`src/rtl/mux4to1_stream.sv`:
```
// Four-channel valid/ready merge into one registered output stream, with round-robin
// arbitration between packets and a lock that keeps a multi-beat packet contiguous.
module mux4to1_stream #(
  parameter int unsigned WIDTH = 8
) (
  input  logic             Clk,
  input  logic             Reset_n,
  input  logic [WIDTH-1:0] Data_in_0,
  input  logic [WIDTH-1:0] Data_in_1,
  input  logic [WIDTH-1:0] Data_in_2,
  input  logic [WIDTH-1:0] Data_in_3,
  input  logic             Valid_in_0,
  input  logic             Valid_in_1,
  input  logic             Valid_in_2,
  input  logic             Valid_in_3,
  input  logic             Last_in_0,
  input  logic             Last_in_1,
  input  logic             Last_in_2,
  input  logic             Last_in_3,
  output logic             Ready_out_0,
  output logic             Ready_out_1,
  output logic             Ready_out_2,
  output logic             Ready_out_3,
  output logic [WIDTH-1:0] Data_out,
  output logic [1:0]       Sel_out,
  output logic             Last_out,
  output logic             Valid_out,
  input  logic             Ready_in
);

  typedef enum logic {StIdle, StLocked} state_e;

  state_e           r_state, w_state_next;
  logic [1:0]       r_ptr, w_ptr_next;
  logic [1:0]       r_lock_sel, w_lock_sel_next;
  logic [WIDTH-1:0] r_data;
  logic [1:0]       r_sel;
  logic             r_last;
  logic             r_valid;

  logic [WIDTH-1:0] w_data [4];
  logic [3:0]       w_valid;
  logic [3:0]       w_last;
  logic [1:0]       w_grant;
  logic             w_any;
  logic             w_free;
  logic             w_xfer;
  logic [3:0]       w_ready;

  assign w_data[0] = Data_in_0;
  assign w_data[1] = Data_in_1;
  assign w_data[2] = Data_in_2;
  assign w_data[3] = Data_in_3;
  assign w_valid   = {Valid_in_3, Valid_in_2, Valid_in_1, Valid_in_0};
  assign w_last    = {Last_in_3, Last_in_2, Last_in_1, Last_in_0};

  // Search offsets high to low so the nearest valid channel after ptr wins.
  always_comb begin
    w_grant = r_ptr;
    w_any   = 1'b0;
    if (r_state == StLocked) begin
      w_grant = r_lock_sel;
      w_any   = w_valid[r_lock_sel];
    end else begin
      for (int i = 3; i >= 0; i--) begin
        if (w_valid[r_ptr + 2'(i)]) begin
          w_grant = r_ptr + 2'(i);
          w_any   = 1'b1;
        end
      end
    end
  end

  assign w_free  = !r_valid || Ready_in;
  assign w_xfer  = w_free && w_any;
  // Gated by reset so no channel sees an accept while the block is held in reset.
  assign w_ready = (Reset_n && w_xfer) ? (4'b0001 << w_grant) : 4'b0000;

  assign Ready_out_0 = w_ready[0];
  assign Ready_out_1 = w_ready[1];
  assign Ready_out_2 = w_ready[2];
  assign Ready_out_3 = w_ready[3];

  always_comb begin
    w_state_next    = r_state;
    w_ptr_next      = r_ptr;
    w_lock_sel_next = r_lock_sel;
    if (w_xfer) begin
      unique case (r_state)
        StIdle: begin
          if (w_last[w_grant]) begin
            w_ptr_next = w_grant + 2'd1;
          end else begin
            w_state_next    = StLocked;
            w_lock_sel_next = w_grant;
          end
        end
        StLocked: begin
          if (w_last[w_grant]) begin
            w_state_next = StIdle;
            w_ptr_next   = w_grant + 2'd1;
          end
        end
        default: w_state_next = StIdle;
      endcase
    end
  end

  always_ff @(posedge Clk or negedge Reset_n) begin
    if (!Reset_n) begin
      r_state    <= StIdle;
      r_ptr      <= 2'd0;
      r_lock_sel <= 2'd0;
    end else begin
      r_state    <= w_state_next;
      r_ptr      <= w_ptr_next;
      r_lock_sel <= w_lock_sel_next;
    end
  end

  always_ff @(posedge Clk or negedge Reset_n) begin
    if (!Reset_n) begin
      r_data  <= '0;
      r_sel   <= 2'd0;
      r_last  <= 1'b0;
      r_valid <= 1'b0;
    end else if (w_xfer) begin
      r_data  <= w_data[w_grant];
      r_sel   <= w_grant;
      r_last  <= w_last[w_grant];
      r_valid <= 1'b1;
    end else if (Ready_in) begin
      r_valid <= 1'b0;
    end
  end

  assign Data_out  = r_data;
  assign Sel_out   = r_sel;
  assign Last_out  = r_last;
  assign Valid_out = r_valid;

endmodule

```
`config.mk`:
```
export PLATFORM = asap7
export DESIGN_NAME = mux4to1_stream
export DESIGN_NICKNAME = d
export VERILOG_FILES = /design/src/rtl/mux4to1_stream.sv
export SDC_FILE = /design/constraint.sdc
export NUM_CORES = 1
export LEC_CHECK = 0
export BUFFER_PORTS_ARGS = -buffer_cell BUFx4_ASAP7_75t_R
export CAP_MARGIN = 20
export CORE_MARGIN = 1.5
export CORE_UTILIZATION = 30
export CORNER = BC
export DETAILED_ROUTE_END_ITERATION = 8
export SYNTH_ARGS = -nofsm -noshare
export SYNTH_HDL_FRONTEND = slang
export SYNTH_SLANG_ARGS = --single-unit
```
`constraint.sdc`:
```
# times in ps, capacitances in fF
create_clock -name Clk -period 200 [get_ports Clk]
set_clock_uncertainty 5 [all_clocks]
set_input_delay 0 -clock Clk [delete_from_list [all_inputs] [get_ports Clk]]
set_output_delay 0 -clock Clk [all_outputs]
set_load 0.5 [all_outputs]
```
* After elaboration in Yosys (flattened, before gate mapping) *
Cells that the tools add are included.

cells by class
  add/subtract/negate cells = 4
  order comparisons = 7
  shift operators = 1
  multiplexer cells = 30
  bitwise operators = 3
  reduce and logical (&&, ||, !) cells = 7

operators by type and width
  cell                                                                  count
  2-bit by 3-bit < comparator with 1-bit output, second input constant  6
  8-bit binary-select mux with 2-bit select                             1
  8-bit two-way mux                                                     2
  1-bit two-way mux                                                     14
  1-bit binary-select mux with 2-bit select                             6
  2-bit two-way mux                                                     6
  2-bit by 1-bit adder with 2-bit output, second input constant         2
  2-bit adder, second input constant                                    2
  4-bit two-way mux                                                     1
  1-bit by 2-bit << shifter with 4-bit output, first input constant     1
  3-bit greater-or-equal comparator, second input constant              1
  2-bit NOT with 3-bit output                                           1
  3-bit AND reduction                                                   1
  1-bit logical AND                                                     2
  1-bit NOT                                                             2
  2-bit AND reduction                                                   1
  2-bit nonzero test                                                    1
  1-bit zero test                                                       1
  1-bit logical OR                                                      1

storage, ports and cells
  register bits = 17
  input port bits = 43
  output and inout bits = 16
  word-level logic and storage cells = 59

* Longest topological paths before layout *
  depth after elaboration = 12
  mapped depth = 9
  depth with buffers taken out = 6

* Least setup slack after synthesis *
OpenSTA, ideal clock, no wires.

  path type = register -> register
  start = reg r_state
  end = reg r_state
  setup time = 14.7 ps
  data arrival time = 201.4 ps
  data required time = 180.3 ps
  slack = -21.1 ps
  stages on the path, launching flop included = 8
  path buffers = 3
  period minus slack after synthesis = 221.1 ps
  cell sequence = DFFASRHQNx1 BUFx2 NOR2x1 OA211x2 AOI211x1 BUFx3 BUFx3 OA21x2

between the ends
  cells in the longest elaborated chain, start to end = 4
  elaborated cells between the ends (all ways) = 6
  classes of those cells = mux (5); reduce/logical (1)

ends and longest elaborated chain
  element                                    line    source
  start: declaration                         33      state_e r_state, w_state_next;
  start signal: assignment                   111     r_state <= StIdle;
  start signal: assignment                   115     r_state <= w_state_next;
  2-bit two-way mux                          61      if (r_state == StLocked) begin
  1-bit binary-select mux with 2-bit select  91, 99
  1-bit two-way mux (implied by the code)    91, 99
  1-bit two-way mux                          91, 99

Parallel ways exist; a longest one is shown, timed or not. The select of a mux whose other input is x is not followed.
A chain may end at the register's enable or synchronous reset.

* Worst setup path after layout *
  start = reg r_ptr[1]
  end = out Ready_out_1

between the ends
  cells in the longest elaborated chain, start to end = 11
  elaborated cells between the ends (all ways) = 25
  classes of those cells = add/sub (3); shift (1); mux (19); reduce/logical (2)

ends and longest elaborated chain
  element                                    line    source
  start: declaration                         34      logic [1:0] r_ptr, w_ptr_next;
  start signal: assignment                   116     r_ptr <= w_ptr_next;
  2-bit adder                                66, 67
  1-bit binary-select mux with 2-bit select  66      if (w_valid[r_ptr + 2'(i)]) begin
  1-bit two-way mux (implied by the code)    66
  1-bit two-way mux (4 in series)            66
  1-bit two-way mux                          61
  1-bit logical AND                          75      assign w_xfer = w_free && w_any;
  1-bit logical AND                          77      assign w_ready = (Reset_n && w_xfer) ? (4'b0001 << w_grant) : 4'b0000;
  4-bit two-way mux (*)                      77
  end: declaration                           21      output logic Ready_out_1,

Every way passes the cells marked *; elsewhere a longest branch is shown, timed or not. The select of a mux whose other input is x is not followed.

==> reports/summary.md <==
Share of synthesized cell area in and, or, nand and nor gates: 0.136. The logs give 25.0 um^2 for the area of the mapped netlist and 33 for the total number of placement rows. The most critical setup path has its endpoint at Ready_out_1. The synthesized design contains 17 register bits.

Measured in cells, the most critical reg-to-reg path has a length of 8. Setup repair after global routing could not meet its margin everywhere. The worst register-to-register path begins at r_ptr[1]$_DFFE_PN0P_.

The total routing usage reported by global routing is 0.0557, and the synthesis-to-layout area growth is 60.9%. The routed wire length was 690 um; the arrival time at the worst endpoint was 225 ps. The die outline width works out to 12.1 um.

Critical path's largest stage delay: 55 ps. IR analysis of the VDD net gives a maximum drop of 9400 uV. TritonCTS built the clock tree. The worst setup path is launched from a flip-flop.

The synthesized-area fraction occupied by ao, oa, aoi and oai cells is 0.501. Dividing total power by cell area gives a power density of 43100 mW/mm^2. The run gives 1 as the level count of the clock H-tree. The post-route minimum period came out at 230 ps.

The critical path starts at r_ptr[1]$_DFFE_PN0P_. Leaving out fill and tap cells, the most frequent cell in the layout is BUFx4_ASAP7_75t_R. The fraction of synthesized cell area in xor and xnor cells was 0.00641. Counting stages on the worst path, the most repeated cell is BUFx6f_ASAP7_75t_R.

By area, the combinational part of the netlist is dominated by compound AO/OA/AOI/OAI gates. The tools report the number of iterations in the first detailed-routing pass as 4. First-pass GRT wire length: 1080 um. The number of max-capacitance violations reported was 0; the layout filler cell count was 433.

The achievable frequency is 4.34 GHz. Power comes to 1730 uW. The net count of the finished layout came out at 355.

The number of placed instances, taps included, is 333. In the routed layout, each cell is associated on average with a via count of 6.08. The core area was 80.8 um^2; the average cell area after synthesis was 0.145 um^2. The share of flip-flops with an asynchronous set or reset after synthesis was 1.00. The number of max-slew violations in the final report is 0, and the total clock sinks is 17. The die covers 147 um^2.

The run gives 0 as the number of antenna-violating nets in the routed design. The setup path with the least slack is of type flip-flop to output port. The signal on the critical path passes through INVx4, AO32x1, AO221x1, OAI21x1, BUFx6f, BUFx6f, AND3x1, BUFx4f. The largest driver fanout on the critical path came out at 4. CTS placed an instance of BUFx2_ASAP7_75t_R at the clock tree root. Setup total negative slack on the finished layout was measured at -353 ps.

The share of synthesized cell area in full adder, half adder and majority cells was 0; the final count of hold timing violations was 0. For this run, design rule violations remaining after detail routing come to 0. For this run, the leading register cell type out of synthesis is DFFASRHQNx1_ASAP7_75t_R.

For the storage element area, the log shows 6.44 um^2. The final reports fail on negative setup slack. The worst slew margin relative to its limit came out at 0.817. Number of violations reported at the end of detailed-routing iteration 0: 56. The worst register-to-register path ends at Data_out[2]$_DFFE_PN0P_. Once layout is complete, the cells apart from fillers number 377. The flow ran to the end, but the final reports show violations. Dividing the detail-routed wire length by the instance count gives 1.83 um. For the minimum setup slack among reg-to-reg paths, the log shows -23 ps.

The final period utilization works out to 1.15. Setup violations remaining at the end of the flow were counted as 18. For the initial cell density of the core, the log shows 0.309. The library cells used most frequently in the layout, excluding fill and tap cells, are 54 x BUFx4_ASAP7_75t_R, 39 x BUFx3_ASAP7_75t_R, 24 x BUFx2_ASAP7_75t_R. The critical-path cell with the highest stage delay was DFFASRHQNx1_ASAP7_75t_R. The leakage power is 0.0221 uW, and the worst hold margin is 4.16 ps. Actual transition at the worst max-transition pin: 58.6 ps. Nature of the critical path endpoint: an output port.

The fraction of layout cells with a size suffix above 1 was 0.659. Number of distinct library cell variants in the gate-level netlist after synthesis: 33. The number of buffers created by CTS is 3, and the chip height is 12.1 um. The tools report the required time reported for the critical path endpoint as 195 ps.

0 antenna diodes ended up in the layout. The tools report the number of global-route vias before repair as 2204. Register clock-pin slew on the reported worst setup and hold paths: 24 ps.

The clock passes through at most 2 buffers. For this design the top-level I/O count stands at 59. The portion of the post-synthesis area used by sequential elements was 0.258; the worst setup margin was -30.4 ps. The tools report the clock network latency to the later pin of the worst-skew pair as 34 ps. The congestion estimate from routability-driven global placement came to 0.513.

The routed layout has 2294 vias. The count of buffers added on input and output ports is 58. The logs give 19 for the pin count of the biggest net entering global routing and 0 for the total congestion overflow. The tools report the post-detailed-placement half-perimeter wirelength as 538 um.

The number of synthesis warnings is 1. The synthesized instance count is 172. The multi-input combinational cells in the finished layout cover a total of 16.5 um^2. The kind of path behind the tightest hold check was input port to async pin.
## what timing repair did
action / in CTS / in global routing
endpoints found under the hold margin: 26 / 0
resized for setup: 21 / 9
setup buffers: 14 / 7
pin swaps: 9 / 18
setup endpoints to repair: 19 / 20
hold buffers: 21 / 0
cloned: 2 / 1
## how the worst min path moves through the flow
stage	depth (start not counted)	slack (ps)	start	to
6_report	4	4	Reset_n	Sel_out[0]$_DFFE_PN0P_
5_1_grt	4	5	Data_in_3[6]	Data_out[6]$_DFFE_PN0P_
4_1_cts	5	4	Ready_in	Valid_out$_DFFE_PN0P_
3_5_place_dp	1	4	Reset_n	Sel_out[0]$_DFFE_PN0P_
3_3_place_gp	1	4	Reset_n	Sel_out[0]$_DFFE_PN0P_
2_1_floorplan	0	-22	Reset_n	Data_out[0]$_DFFE_PN0P_
## state kept, by name, indices dropped and copies added, names as in the netlist
register	cells
Last_out	1
Data_out	8
Sel_out	2
Valid_out	1
r_ptr	2
r_lock_sel	2
r_state	1
## report_power, final
group          internal [uW]  switching, uW
registers                225           52.5
logic                    796            563
clock network           54.0           43.4
total                   1070            659
## worst max-delay path, delay by kind of cell, from the launching register on
kind / cells / cell delay, ps
AO/OA/AOI/OAI: 3 / 67
flip-flops: 1 / 55
buffers and inverters: 4 / 49
AND/OR/NAND/NOR: 1 / 18
## per-stage QoR
stage | util | setup WS [ps] | instance area [um^2]
after global routing | 0.498 | -37.6 | 40.2
after floorplan | - | -16.2 | 25.8
after detailed placement | 0.439 | -9.04 | 35.5
after global placement | 0.439 | -10.2 | 35.5
after CTS | 0.490 | -33.2 | 39.6
final | 0.498 | -30.4 | 40.2
## cell families (layout without fill, tap and decap cells)
family / after synthesis / in the layout
xor gates and xnor gates: 1 / 1
buffers and inverters: 32 / 155
DFF: 17 / 17
other: 1 / 17
AOI/OAI and AO/OA: 83 / 83
and+or+nand+nor: 38 / 38
## synth_stat cells, types with 2 or more instances
master | number | area share
AND2x2_ASAP7_75t_R | 6 | 0.021
AND3x1_ASAP7_75t_R | 7 | 0.024
AO211x2_ASAP7_75t_R | 10 | 0.093
AO21x1_ASAP7_75t_R | 5 | 0.017
AO221x1_ASAP7_75t_R | 12 | 0.070
AO221x2_ASAP7_75t_R | 2 | 0.013
AO222x2_ASAP7_75t_R | 2 | 0.014
AO22x1_ASAP7_75t_R | 2 | 0.010
AO31x2_ASAP7_75t_R | 8 | 0.075
AOI211x1_ASAP7_75t_R | 3 | 0.021
AOI221x1_ASAP7_75t_R | 2 | 0.016
AOI22x1_ASAP7_75t_R | 3 | 0.017
BUFx2_ASAP7_75t_R | 6 | 0.017
BUFx3_ASAP7_75t_R | 3 | 0.010
BUFx6f_ASAP7_75t_R | 4 | 0.023
DFFASRHQNx1_ASAP7_75t_R | 17 | 0.26
INVx1_ASAP7_75t_R | 16 | 0.028
NAND2x1_ASAP7_75t_R | 6 | 0.021
NOR2x1_ASAP7_75t_R | 13 | 0.045
OA211x2_ASAP7_75t_R | 17 | 0.079
OA21x2_ASAP7_75t_R | 7 | 0.029
OAI21x1_ASAP7_75t_R | 7 | 0.033
OR2x2_ASAP7_75t_R | 4 | 0.014
## routing by layer
layer | global-route usage | vias up | routed length (um)
M6 | 0 | 0 | 0
M7 | 0 | - | 0
M5 | 0.0229 | 0 | 39
M3 | 0.108 | 145 | 313
M2 | 0.130 | 1203 | 277
M4 | 0.0110 | 28 | 59
M1 | - | 918 | -
## layout make-up
cell class                      count  share of cell area
Tap cell                           66              0.0478
Sequential cell                    17               0.160
Multi-Input combinational cell    122               0.409
Clock buffer                        4              0.0112
Timing Repair Buffer              134               0.333
Tie cell                           17              0.0185
Inverter                           17              0.0203
No activity file was read; power rests on OpenSTA's default activity.
